<file path="config.mk">
export PLATFORM = asap7
export DESIGN_NAME = gba_bus_arbiter
export DESIGN_NICKNAME = d
export VERILOG_FILES = /design/src/rtl/gba_bus_pkg.sv /design/src/rtl/gba_prio_enc.sv /design/src/rtl/gba_bus_arbiter.sv
export SDC_FILE = /design/constraint.sdc
export NUM_CORES = 1
export LEC_CHECK = 0
export ABC_AREA = 1
export BUFFER_PORTS_ARGS = -buffer_cell BUFx2_ASAP7_75t_R
export CAP_MARGIN = 20
export CELL_PAD_IN_SITES_DETAIL_PLACEMENT = 1
export CELL_PAD_IN_SITES_GLOBAL_PLACEMENT = 1
export CORE_ASPECT_RATIO = 2
export CORE_MARGIN = 2.5
export CORE_UTILIZATION = 29
export CORNER = TC
export DETAILED_ROUTE_END_ITERATION = 6
export PLACE_DENSITY_LB_ADDON = 0.25
export SYNTH_ARGS = -nofsm -noshare
export SYNTH_HDL_FRONTEND = slang
export SYNTH_SLANG_ARGS = --single-unit
</file>
<file path="constraint.sdc">
# times in ps, capacitances in fF
create_clock -name clk -period 580 [get_ports clk]
set_input_delay 58 -clock clk [delete_from_list [all_inputs] [get_ports clk]]
set_output_delay 58 -clock clk [all_outputs]
set_load 2 [all_outputs]
</file>
<file path="src/rtl/gba_bus_pkg.sv">
// Shared types and defaults for the GBA memory-bus arbiter: arbitration states,
// default channel count and watchdog length, and the bus transfer-size encodings.
package gba_bus_pkg;

  localparam int NUM_DMA_DEF = 4;
  localparam int TIMEOUT_DEF = 1024;

  localparam logic [1:0] SIZE_BYTE = 2'b00;
  localparam logic [1:0] SIZE_HALF = 2'b01;
  localparam logic [1:0] SIZE_WORD = 2'b10;

  typedef enum logic [1:0] {
    CPU_OWN = 2'd0,
    TO_DMA  = 2'd1,
    DMA_OWN = 2'd2,
    TO_CPU  = 2'd3
  } arb_state_t;

endpackage

</file>
<file path="src/rtl/gba_prio_enc.sv">
// Fixed-priority encoder: reports the lowest set index of req, plus whether any bit is set.
module gba_prio_enc #(
  parameter int N  = 4,
  parameter int IW = (N > 1) ? $clog2(N) : 1
) (
  input  logic [N-1:0]  req,
  output logic [IW-1:0] idx,
  output logic          valid
);

  always_comb begin
    idx = '0;
    for (int i = N - 1; i >= 0; i--) begin
      if (req[i]) idx = IW'(i);
    end
  end

  assign valid = |req;

endmodule

</file>
<file path="src/rtl/gba_bus_arbiter.sv">
// CPU/DMA shared-bus arbiter: hands the bus to the highest-priority DMA channel at a
// CPU instruction boundary, re-arbitrates on unit-transfer boundaries, and revokes hung owners.
module gba_bus_arbiter
  import gba_bus_pkg::*;
#(
  parameter int NUM_DMA = NUM_DMA_DEF,
  parameter int TIMEOUT = TIMEOUT_DEF
) (
  input  logic                     clk,
  input  logic                     rst_b,
  input  logic [31:0]              cpu_addr,
  input  logic [31:0]              cpu_wdata,
  input  logic [1:0]               cpu_size,
  input  logic                     cpu_write,
  input  logic                     cpu_preemptable,
  output logic                     cpu_pause,
  input  logic [NUM_DMA-1:0]       dma_req,
  input  logic [NUM_DMA-1:0][31:0] dma_addr,
  input  logic [NUM_DMA-1:0][31:0] dma_wdata,
  input  logic [NUM_DMA-1:0][1:0]  dma_size,
  input  logic [NUM_DMA-1:0]       dma_write,
  input  logic [NUM_DMA-1:0]       dma_xfer_done,
  output logic [NUM_DMA-1:0]       dma_gnt,
  output logic [31:0]              bus_addr,
  output logic [31:0]              bus_wdata,
  output logic [1:0]               bus_size,
  output logic                     bus_write,
  input  logic                     bus_pause,
  output logic                     dma_active,
  output logic                     timeout_err
);

  localparam int OW = (NUM_DMA > 1) ? $clog2(NUM_DMA) : 1;
  localparam int CW = $clog2(TIMEOUT) + 1;

  arb_state_t         state_q, state_d;
  logic [OW-1:0]      owner_q, owner_d;
  logic [NUM_DMA-1:0] gnt_q, gnt_d;
  logic [NUM_DMA-1:0] mask_q, mask_d;
  logic [CW-1:0]      cnt_q, cnt_d;
  logic               err_q, err_d;

  logic [NUM_DMA-1:0] req_eff;
  logic [OW-1:0]      win_idx;
  logic               win_vld;
  logic               boundary;
  logic               expire;

  // A timed-out channel stays masked until it drops its request.
  assign req_eff = dma_req & ~mask_q;

  gba_prio_enc #(.N(NUM_DMA), .IW(OW)) u_prio (
    .req   (req_eff),
    .idx   (win_idx),
    .valid (win_vld)
  );

  assign boundary = !bus_pause && (dma_xfer_done[owner_q] || !dma_req[owner_q]);
  assign expire   = (cnt_q == CW'(TIMEOUT - 1));

  // The lowest pending index is also the correct choice when the owner is still
  // requesting: any lower index outranks it, otherwise the owner itself wins.
  always_comb begin
    state_d = state_q;
    owner_d = owner_q;
    cnt_d   = '0;
    err_d   = err_q;
    mask_d  = mask_q & dma_req;
    case (state_q)
      CPU_OWN: begin
        if (win_vld && cpu_preemptable && !bus_pause) begin
          state_d = TO_DMA;
          owner_d = win_idx;
        end
      end
      TO_DMA: begin
        if (!bus_pause) state_d = DMA_OWN;
      end
      DMA_OWN: begin
        cnt_d = cnt_q + 1'b1;
        if (boundary) begin
          cnt_d = '0;
          if (win_vld) owner_d = win_idx;
          else         state_d = TO_CPU;
        end else if (expire) begin
          cnt_d           = '0;
          state_d         = TO_CPU;
          err_d           = 1'b1;
          mask_d[owner_q] = 1'b1;
        end
      end
      TO_CPU: begin
        if (!bus_pause) state_d = CPU_OWN;
      end
      default: state_d = CPU_OWN;
    endcase
    gnt_d = (state_d == DMA_OWN) ? (NUM_DMA'(1) << owner_d) : '0;
  end

  always_ff @(posedge clk or negedge rst_b) begin
    if (!rst_b) begin
      state_q <= CPU_OWN;
      owner_q <= '0;
      gnt_q   <= '0;
      mask_q  <= '0;
      cnt_q   <= '0;
      err_q   <= 1'b0;
    end else begin
      state_q <= state_d;
      owner_q <= owner_d;
      gnt_q   <= gnt_d;
      mask_q  <= mask_d;
      cnt_q   <= cnt_d;
      err_q   <= err_d;
    end
  end

  // Handoff cycles keep the CPU address on the bus but never write.
  always_comb begin
    bus_addr  = cpu_addr;
    bus_wdata = cpu_wdata;
    bus_size  = cpu_size;
    bus_write = cpu_write;
    cpu_pause = 1'b1;
    case (state_q)
      CPU_OWN: cpu_pause = bus_pause;
      DMA_OWN: begin
        bus_addr  = dma_addr[owner_q];
        bus_wdata = dma_wdata[owner_q];
        bus_size  = dma_size[owner_q];
        bus_write = dma_write[owner_q];
      end
      default: bus_write = 1'b0;
    endcase
  end

  assign dma_active  = (state_q != CPU_OWN);
  assign dma_gnt     = gnt_q;
  assign timeout_err = err_q;

endmodule

</file>
==> flow_summary.yaml, run 1 <==
run_status:
  status: "finished clean"
critical_path:
  worstPathCellList: "NOR2x1 -> BUFx6f -> AO22x1 -> OA21x2 -> AO21x1 -> BUFx2"
  critPathLaunch: "owner_q[1]"
  worst_ep_required_time_ps: 522
  startpoint_type: "flop"
  end_kind: "primary output"
  rrSetupSlack_ps: 234
  crit_path_max_incr_delay_ps: 107
  critPathKind: "reg -> out"
  arrival_ps: 439
  slowest_stage: "DFFASRHQNx1"
  cp_max_fo: 47
  r2r-start: "state_q[0]"
clock_tree:
  cts_root_buffer: "BUFx4"
  cts_max_path_buffers: 2
  htree_levels: 1
  post_cts_resized: 0
  clock_sinks: 24
  cts_hold_buf: 0
  cts_buffers: 3
  cts.reportedPaths.clkPinSlew_ps: 26
  cts_tree: "built"
  cts_setup_buffers: 0
  clk_latency_ps: 55
logic_synthesis:
  synth_top_area_share_pct: 27.5
  synth_area_leaders: "AO22x1 (27%), DFFASRHQNx1 (16%), AO21x1 (13%), OA21x2 (9.2%), BUFx2 (5.3%)"
  synthAdderAreaFrac_pct: 0
  seq_area_frac_synth_pct: 16.0
  synth_xor_area_share_pct: 0.847
  synth-compound-area-share_pct: 59.5
  synthSimpleGateAreaFrac_pct: 14.5
  syn-cell-area_um2: 56.8
  ys_types: 31
  synthCells: 489
  synth_area_per_cell_um2: 0.116
  yosys.area.top_type: "AO22x1"
  ys_ff_latch: 24
  ys_warn_count: 1
  synth_comb_area_leader: "compound AO/OA/AOI/OAI gates"
final_layout:
  utilization_pct: 47.1
  fin_nets: 1246
  stdcell_count: 1042
  diodes: 0
  drive_above_1_share_pct: 57.9
  area_delta_synth_final_pct: 58.5
timing:
  final.min_clock_period_ps: 497
  tightest_slew_ps: 226
  finalHoldViolations: 0
  skew_ps: 4.02
  fmax_mhz: 2010
  min_period_over_period_pct: 85.7
  rsz0062_at_grt: "no"
  setup_tns_ps: 0
  slew_violations: 0
  slew_headroom_pct: 29.4
  finalSetupViolations: 0
grt:
  grt_pass1_vias: 6870
  grt_max_degree: 73
  grt_util_all_layers_pct: 11.2
  overflow: 0
  grt_pass1_wl_mm: 4.92
routing:
  ant_nets: 0
  viasPerCell: 6.68
  drt_iter0_markers: 102
  firstDrtPassIters: 3
  vias: 6961
  drc_errors: 0
  wire_per_inst_um: 3.48
  wirelength_mm: 3.62
hold_path:
  hold_class: "in -> async"
power:
  power_switching_uw: 338
  comb_power_share_pct: 89.3
  power_density_nw_per_um2: 7610
  swShare_pct: 49.3
  power_frac_seq_pct: 6.9
  p_clk_share_pct: 3.8
  leakage_uw: 0.0676
  total_power_uw: 685
  irDropWorstVdd_uv: 2940
  internal-power_uw: 348
placement:
  place_congestion: 0.578
  io_buffers: 420
  hpwlAfterDp_mm: 3.16
  numPlacedInstances: 1038
die:
  core_um2: 191
  std_cell_rows: 72
  ioPinCount: 421
  die_w_um: 14.9
  die_y_um: 24.8
  start_util_pct: 29.7
  dieArea_um2: 369
run:
  drv_cap: 0
[stage by stage]
step                cell area (µm²)  worst slack, ps  hold slack [ps]
floorplan                      57.8              264             36.8
global route                   90.0             65.9             13.4
detailed placement             89.7              155             56.5
global placement               89.7              160             55.7
finish                         90.0             82.9             12.0
CTS                            90.0             91.5             13.7
[cell type report]
type	count	area [µm²]
flip-flops and latches	24	9.10
repair buffers	427	31.3
well taps	144	4.20
clock inverters	1	0.0729
fillers	1531	101
clock buffers	3	0.306
inverters	34	1.55
multi-input cells	385	42.5
tie cells	24	1.05
[worst max-delay path: cells and delay by family, from the launching register on]
kind                   cells  cell delay (ps)
DFF                        1              107
buffers and inverters      2               76
AOI/OAI and AO/OA          3               89
and+or+nand+nor            1               94
[cell families (layout without fill, tap and decap cells)]
logic type,count (synthesis),after routing
AO/OA/AOI/OAI,298,298
AND/OR/NAND/NOR,84,84
buffers and inverters,79,465
flip-flops,24,24
XOR/XNOR,3,3
other,1,24
[flip-flops by register name, summed over array words and instances (netlist names)]
register	count
timeout_err	1
owner_q	2
dma_gnt	4
state_q	2
mask_q	4
cnt_q	11
[Yosys cell counts]
master	count
AO21x1	83
AO32x1	5
AO21x2	1
INVx3	1
BUFx12f	1
XOR2x2	1
OR3x1	2
BUFx2	41
OA22x2	15
NOR2x1	24
INVx2	2
XNOR2x2	2
OAI21x1	12
NOR2x2	1
AND3x1	7
OR2x2	1
NOR3x1	4
NAND2x1	30
TIEHIx1	1
OA21x2	51
NAND2x2	4
AO221x1	1
INVx1	31
NAND3x1	1
AND2x2	9
AOI21x1	11
BUFx3	1
AO22x1	119
DFFASRHQNx1	24
BUFx6f	2
NAND3x2	1
[power groups by stage]
stage	Combinational, µW	Sequential (µW)	Clock [µW]
after floorplan	460	45.5	0
after global placement	614	48.6	0
after detailed placement	615	48.8	0
after CTS	616	47.6	26.4
after global routing	642	48.1	27.6
final	612	47.5	25.9
[metal layers]
layer	vias to the layer above	routed length (µm)	part of all wire, %	track usage [%]
M7	-	0	0	0
M6	0	0	0	0
M5	2	517	14	9.02
M4	235	779	22	12.3
M3	611	1360	37	18.5
M2	3475	966	27	16.6
M1	2638	-	-	-
[layout by cell type, fill, tap and decap left out, types with 3 or more instances in the layout]
| master | instances |
|---|---|
| BUFx4 | 3 |
| BUFx3 | 6 |
| OA21x2 | 51 |
| AOI21x1 | 11 |
| AO21x1 | 83 |
| NOR3x1 | 4 |
| AND2x2 | 9 |
| INVx1 | 31 |
| OA22x2 | 15 |
| DFFASRHQNx1 | 24 |
| NOR2x1 | 24 |
| NAND2x1 | 30 |
| TIEHIx1 | 24 |
| AND3x1 | 7 |
| AO32x1 | 5 |
| AO22x1 | 119 |
| NAND2x2 | 4 |
| OAI21x1 | 12 |
| BUFx2 | 420 |
[path summary, 6_finish.rpt]
path	depth (start not counted)	end
min in group clk	2	mask_q[0]
worst max-delay path	6	bus_wdata[15]
worst min register to register	1	timeout_err
worst max register to register	7	dma_gnt[1]
worst min-delay path	1	mask_q[2]
max in group asynchronous	1	cnt_q[3]
No activity file was read; power rests on OpenSTA's default activity.
==> run 2: changes to the inputs <==
- ABC_AREA: 1 -> not set
==> flow_summary.yaml, run 2 <==
clock_tree:
  cts_buffers: 3
  cts_hold_buf: 0
  cts_max_path_buffers: 2
  cts_setup_buffers: 0
  clk_latency_ps: 55
  htree_levels: 1
  cts.reportedPaths.clkPinSlew_ps: 26
  clock_sinks: 24
  post_cts_resized: 0
  cts_tree: "built"
  cts_root_buffer: "BUFx4"
timing:
  tightest_slew_ps: 197
  rsz0062_at_grt: "no"
  slew_headroom_pct: 38.5
  min_period_over_period_pct: 82.6
  finalSetupViolations: 0
  fmax_mhz: 2090
  setup_tns_ps: 0
  skew_ps: 3.18
  slew_violations: 0
  finalHoldViolations: 0
  final.min_clock_period_ps: 479
routing:
  viasPerCell: 6.94
  ant_nets: 0
  drt_iter0_markers: 146
  drc_errors: 0
  wirelength_mm: 3.75
  vias: 7448
  wire_per_inst_um: 3.50
  firstDrtPassIters: 3
final_layout:
  drive_above_1_share_pct: 71.7
  stdcell_count: 1073
  largest_reg_flops: 11
  regArea_um2: 9.10
  largest_register: "cnt_q"
  nFillCells: 1607
  mostFrequentLayoutCell: "BUFx2"
  fin_nets: 1275
  area_delta_synth_final_pct: 56.5
  diodes: 0
  final_area_um2: 92.0
  multi_input_area_um2: 44.8
  final_cell_mix: "BUFx2 (420), AND2x2 (145), AO21x1 (139), AO222x2 (66)"
  utilization_pct: 46.7
logic_synthesis:
  ys_ff_latch: 24
  seq_area_frac_synth_pct: 15.5
  synthFlopType: "DFFASRHQNx1"
  yosysMostFrequentCell: "AND2x2"
  ys_async_sr_fraction_pct: 100
  synthCells: 523
  syn-cell-area_um2: 58.8
  ys_types: 33
  synth_common_cells: "AND2x2 (145), AO21x1 (139), AO222x2 (66)"
  ys_warn_count: 1
  synth_area_leaders: "AND2x2 (22%), AO21x1 (21%), AO222x2 (20%), DFFASRHQNx1 (15%), BUFx2 (6.0%)"
  synth_area_per_cell_um2: 0.112
  synth_top_area_share_pct: 21.6
  yosys.area.top_type: "AND2x2"
critical_path:
  end_kind: "primary output"
  critPathKind: "reg -> out"
  worst_ep_required_time_ps: 522
  slowest_stage: "DFFASRHQNx1"
  cp_max_fo: 44
  rrSetupSlack_ps: 160
  r2r-end: "dma_gnt[2]"
  r2r_cells: 6
  crit_buf_inv: 3
  path_depth: 6
  crit_path_max_incr_delay_ps: 90
  crit_path_end: "bus_addr[6]"
  arrival_ps: 421
  crit_path_frequent_cell: "AO21x1"
  critPathLaunch: "owner_q[1]"
  crit_family: "buffers and inverters"
  startpoint_type: "flop"
  r2r-start: "owner_q[1]"
  worstPathCellList: "INVx2 -> BUFx3 -> AO21x1 -> AO222x2 -> AO21x1 -> BUFx2"
die:
  die_y_um: 25.1
  dieArea_um2: 379
  std_cell_rows: 73
  ioPinCount: 421
  die_w_um: 15.1
  start_util_pct: 29.9
  core_um2: 197
placement:
  numPlacedInstances: 1069
  place_congestion: 0.574
  hpwlAfterDp_mm: 3.28
  io_buffers: 420
  dpl_cell_area_um2: 91.6
grt:
  overflow: 0
  grt_util_all_layers_pct: 11.1
  grt_max_degree: 54
  grt_pass1_vias: 7177
  grt_pass1_wl_mm: 5.04
hold_path:
  hold_class: "in -> async"
run_status:
  status: "finished clean"
power:
  power_density_nw_per_um2: 8590
  leakage_uw: 0.0710
  irDropWorstVdd_uv: 3130
run:
  drv_cap: 0
## run 2: cell types whose count changed after synthesis, moves of 9 or more
cell	before	now
AND2x2	9	145
AO22x1	119	2
NAND2x1	30	11
OAI21x1	12	3
OA22x2	15	0
AO21x1	83	139
OA21x2	51	1
NOR2x1	24	3
AO222x2	0	66
## run 2: metal layers
metal,vias up,share of wire [%],global-route usage [%],wire length [µm]
M7,-,0,0,0
M6,0,0,0,0
M5,2,12,7.48,435
M4,222,20,11.1,761
M3,627,41,20.4,1550
M2,3823,27,16.5,1010
M1,2774,-,-,-
## run 2: worst min-delay path by stage
| stage | end | slack [ps] | cells past startpoint |
|---|---|---|---|
| floorplan | cnt_q[0] | 37 | 0 |
| global placement | timeout_err | 58 | 1 |
| detailed placement | timeout_err | 58 | 1 |
| CTS | state_q[1] | 15 | 1 |
| global route | state_q[1] | 13 | 1 |
| finish | state_q[1] | 13 | 1 |
## run 2: logic make-up (layout without fill, tap and decap cells)
logic type	count (synthesis)	count (layout)	share of synthesized area, %
compound gates	232	232	46.6
xor+xnor	4	4	1.09
buf+inv	74	455	8.21
other cells	1	24	0.0744
simple gates	188	188	28.6
flops	24	24	15.5
## run 2: worst register-to-register path: stages (launching register included)
cell and delay [ps]:
DFFASRHQNx1 91, BUFx3 45, AND2x2 81, AO33x2 78, OR5x1 59, AND4x2 29, OA211x2 36
## run 2: area by class of cell
class | instances | area share [%]
flip-flops and latches | 24 | 9.89
clock buffers | 3 | 0.333
clock inverters | 1 | 0.0792
repair buffers | 428 | 34.1
inverters | 23 | 1.11
multi-input cells | 424 | 48.7
tie cells | 24 | 1.14
well taps | 146 | 4.63
## run 2: where the power goes
group          internal [µW]  total [µW]  switching [µW]
Clock                   10.2        25.5            15.3
Combinational            374         710             336
Sequential              42.9        54.9            12.0
Total                    427         790             363
## run 2: metrics by stage
step                      setup slack [ps]  total power [µW]  hold slack [ps]
after floorplan                        254               582             36.8
after global placement                 161               768             58.5
after detailed placement               158               773             58.3
after CTS                              103               798             14.7
after global routing                  85.3               826             13.2
final                                  101               790             12.7
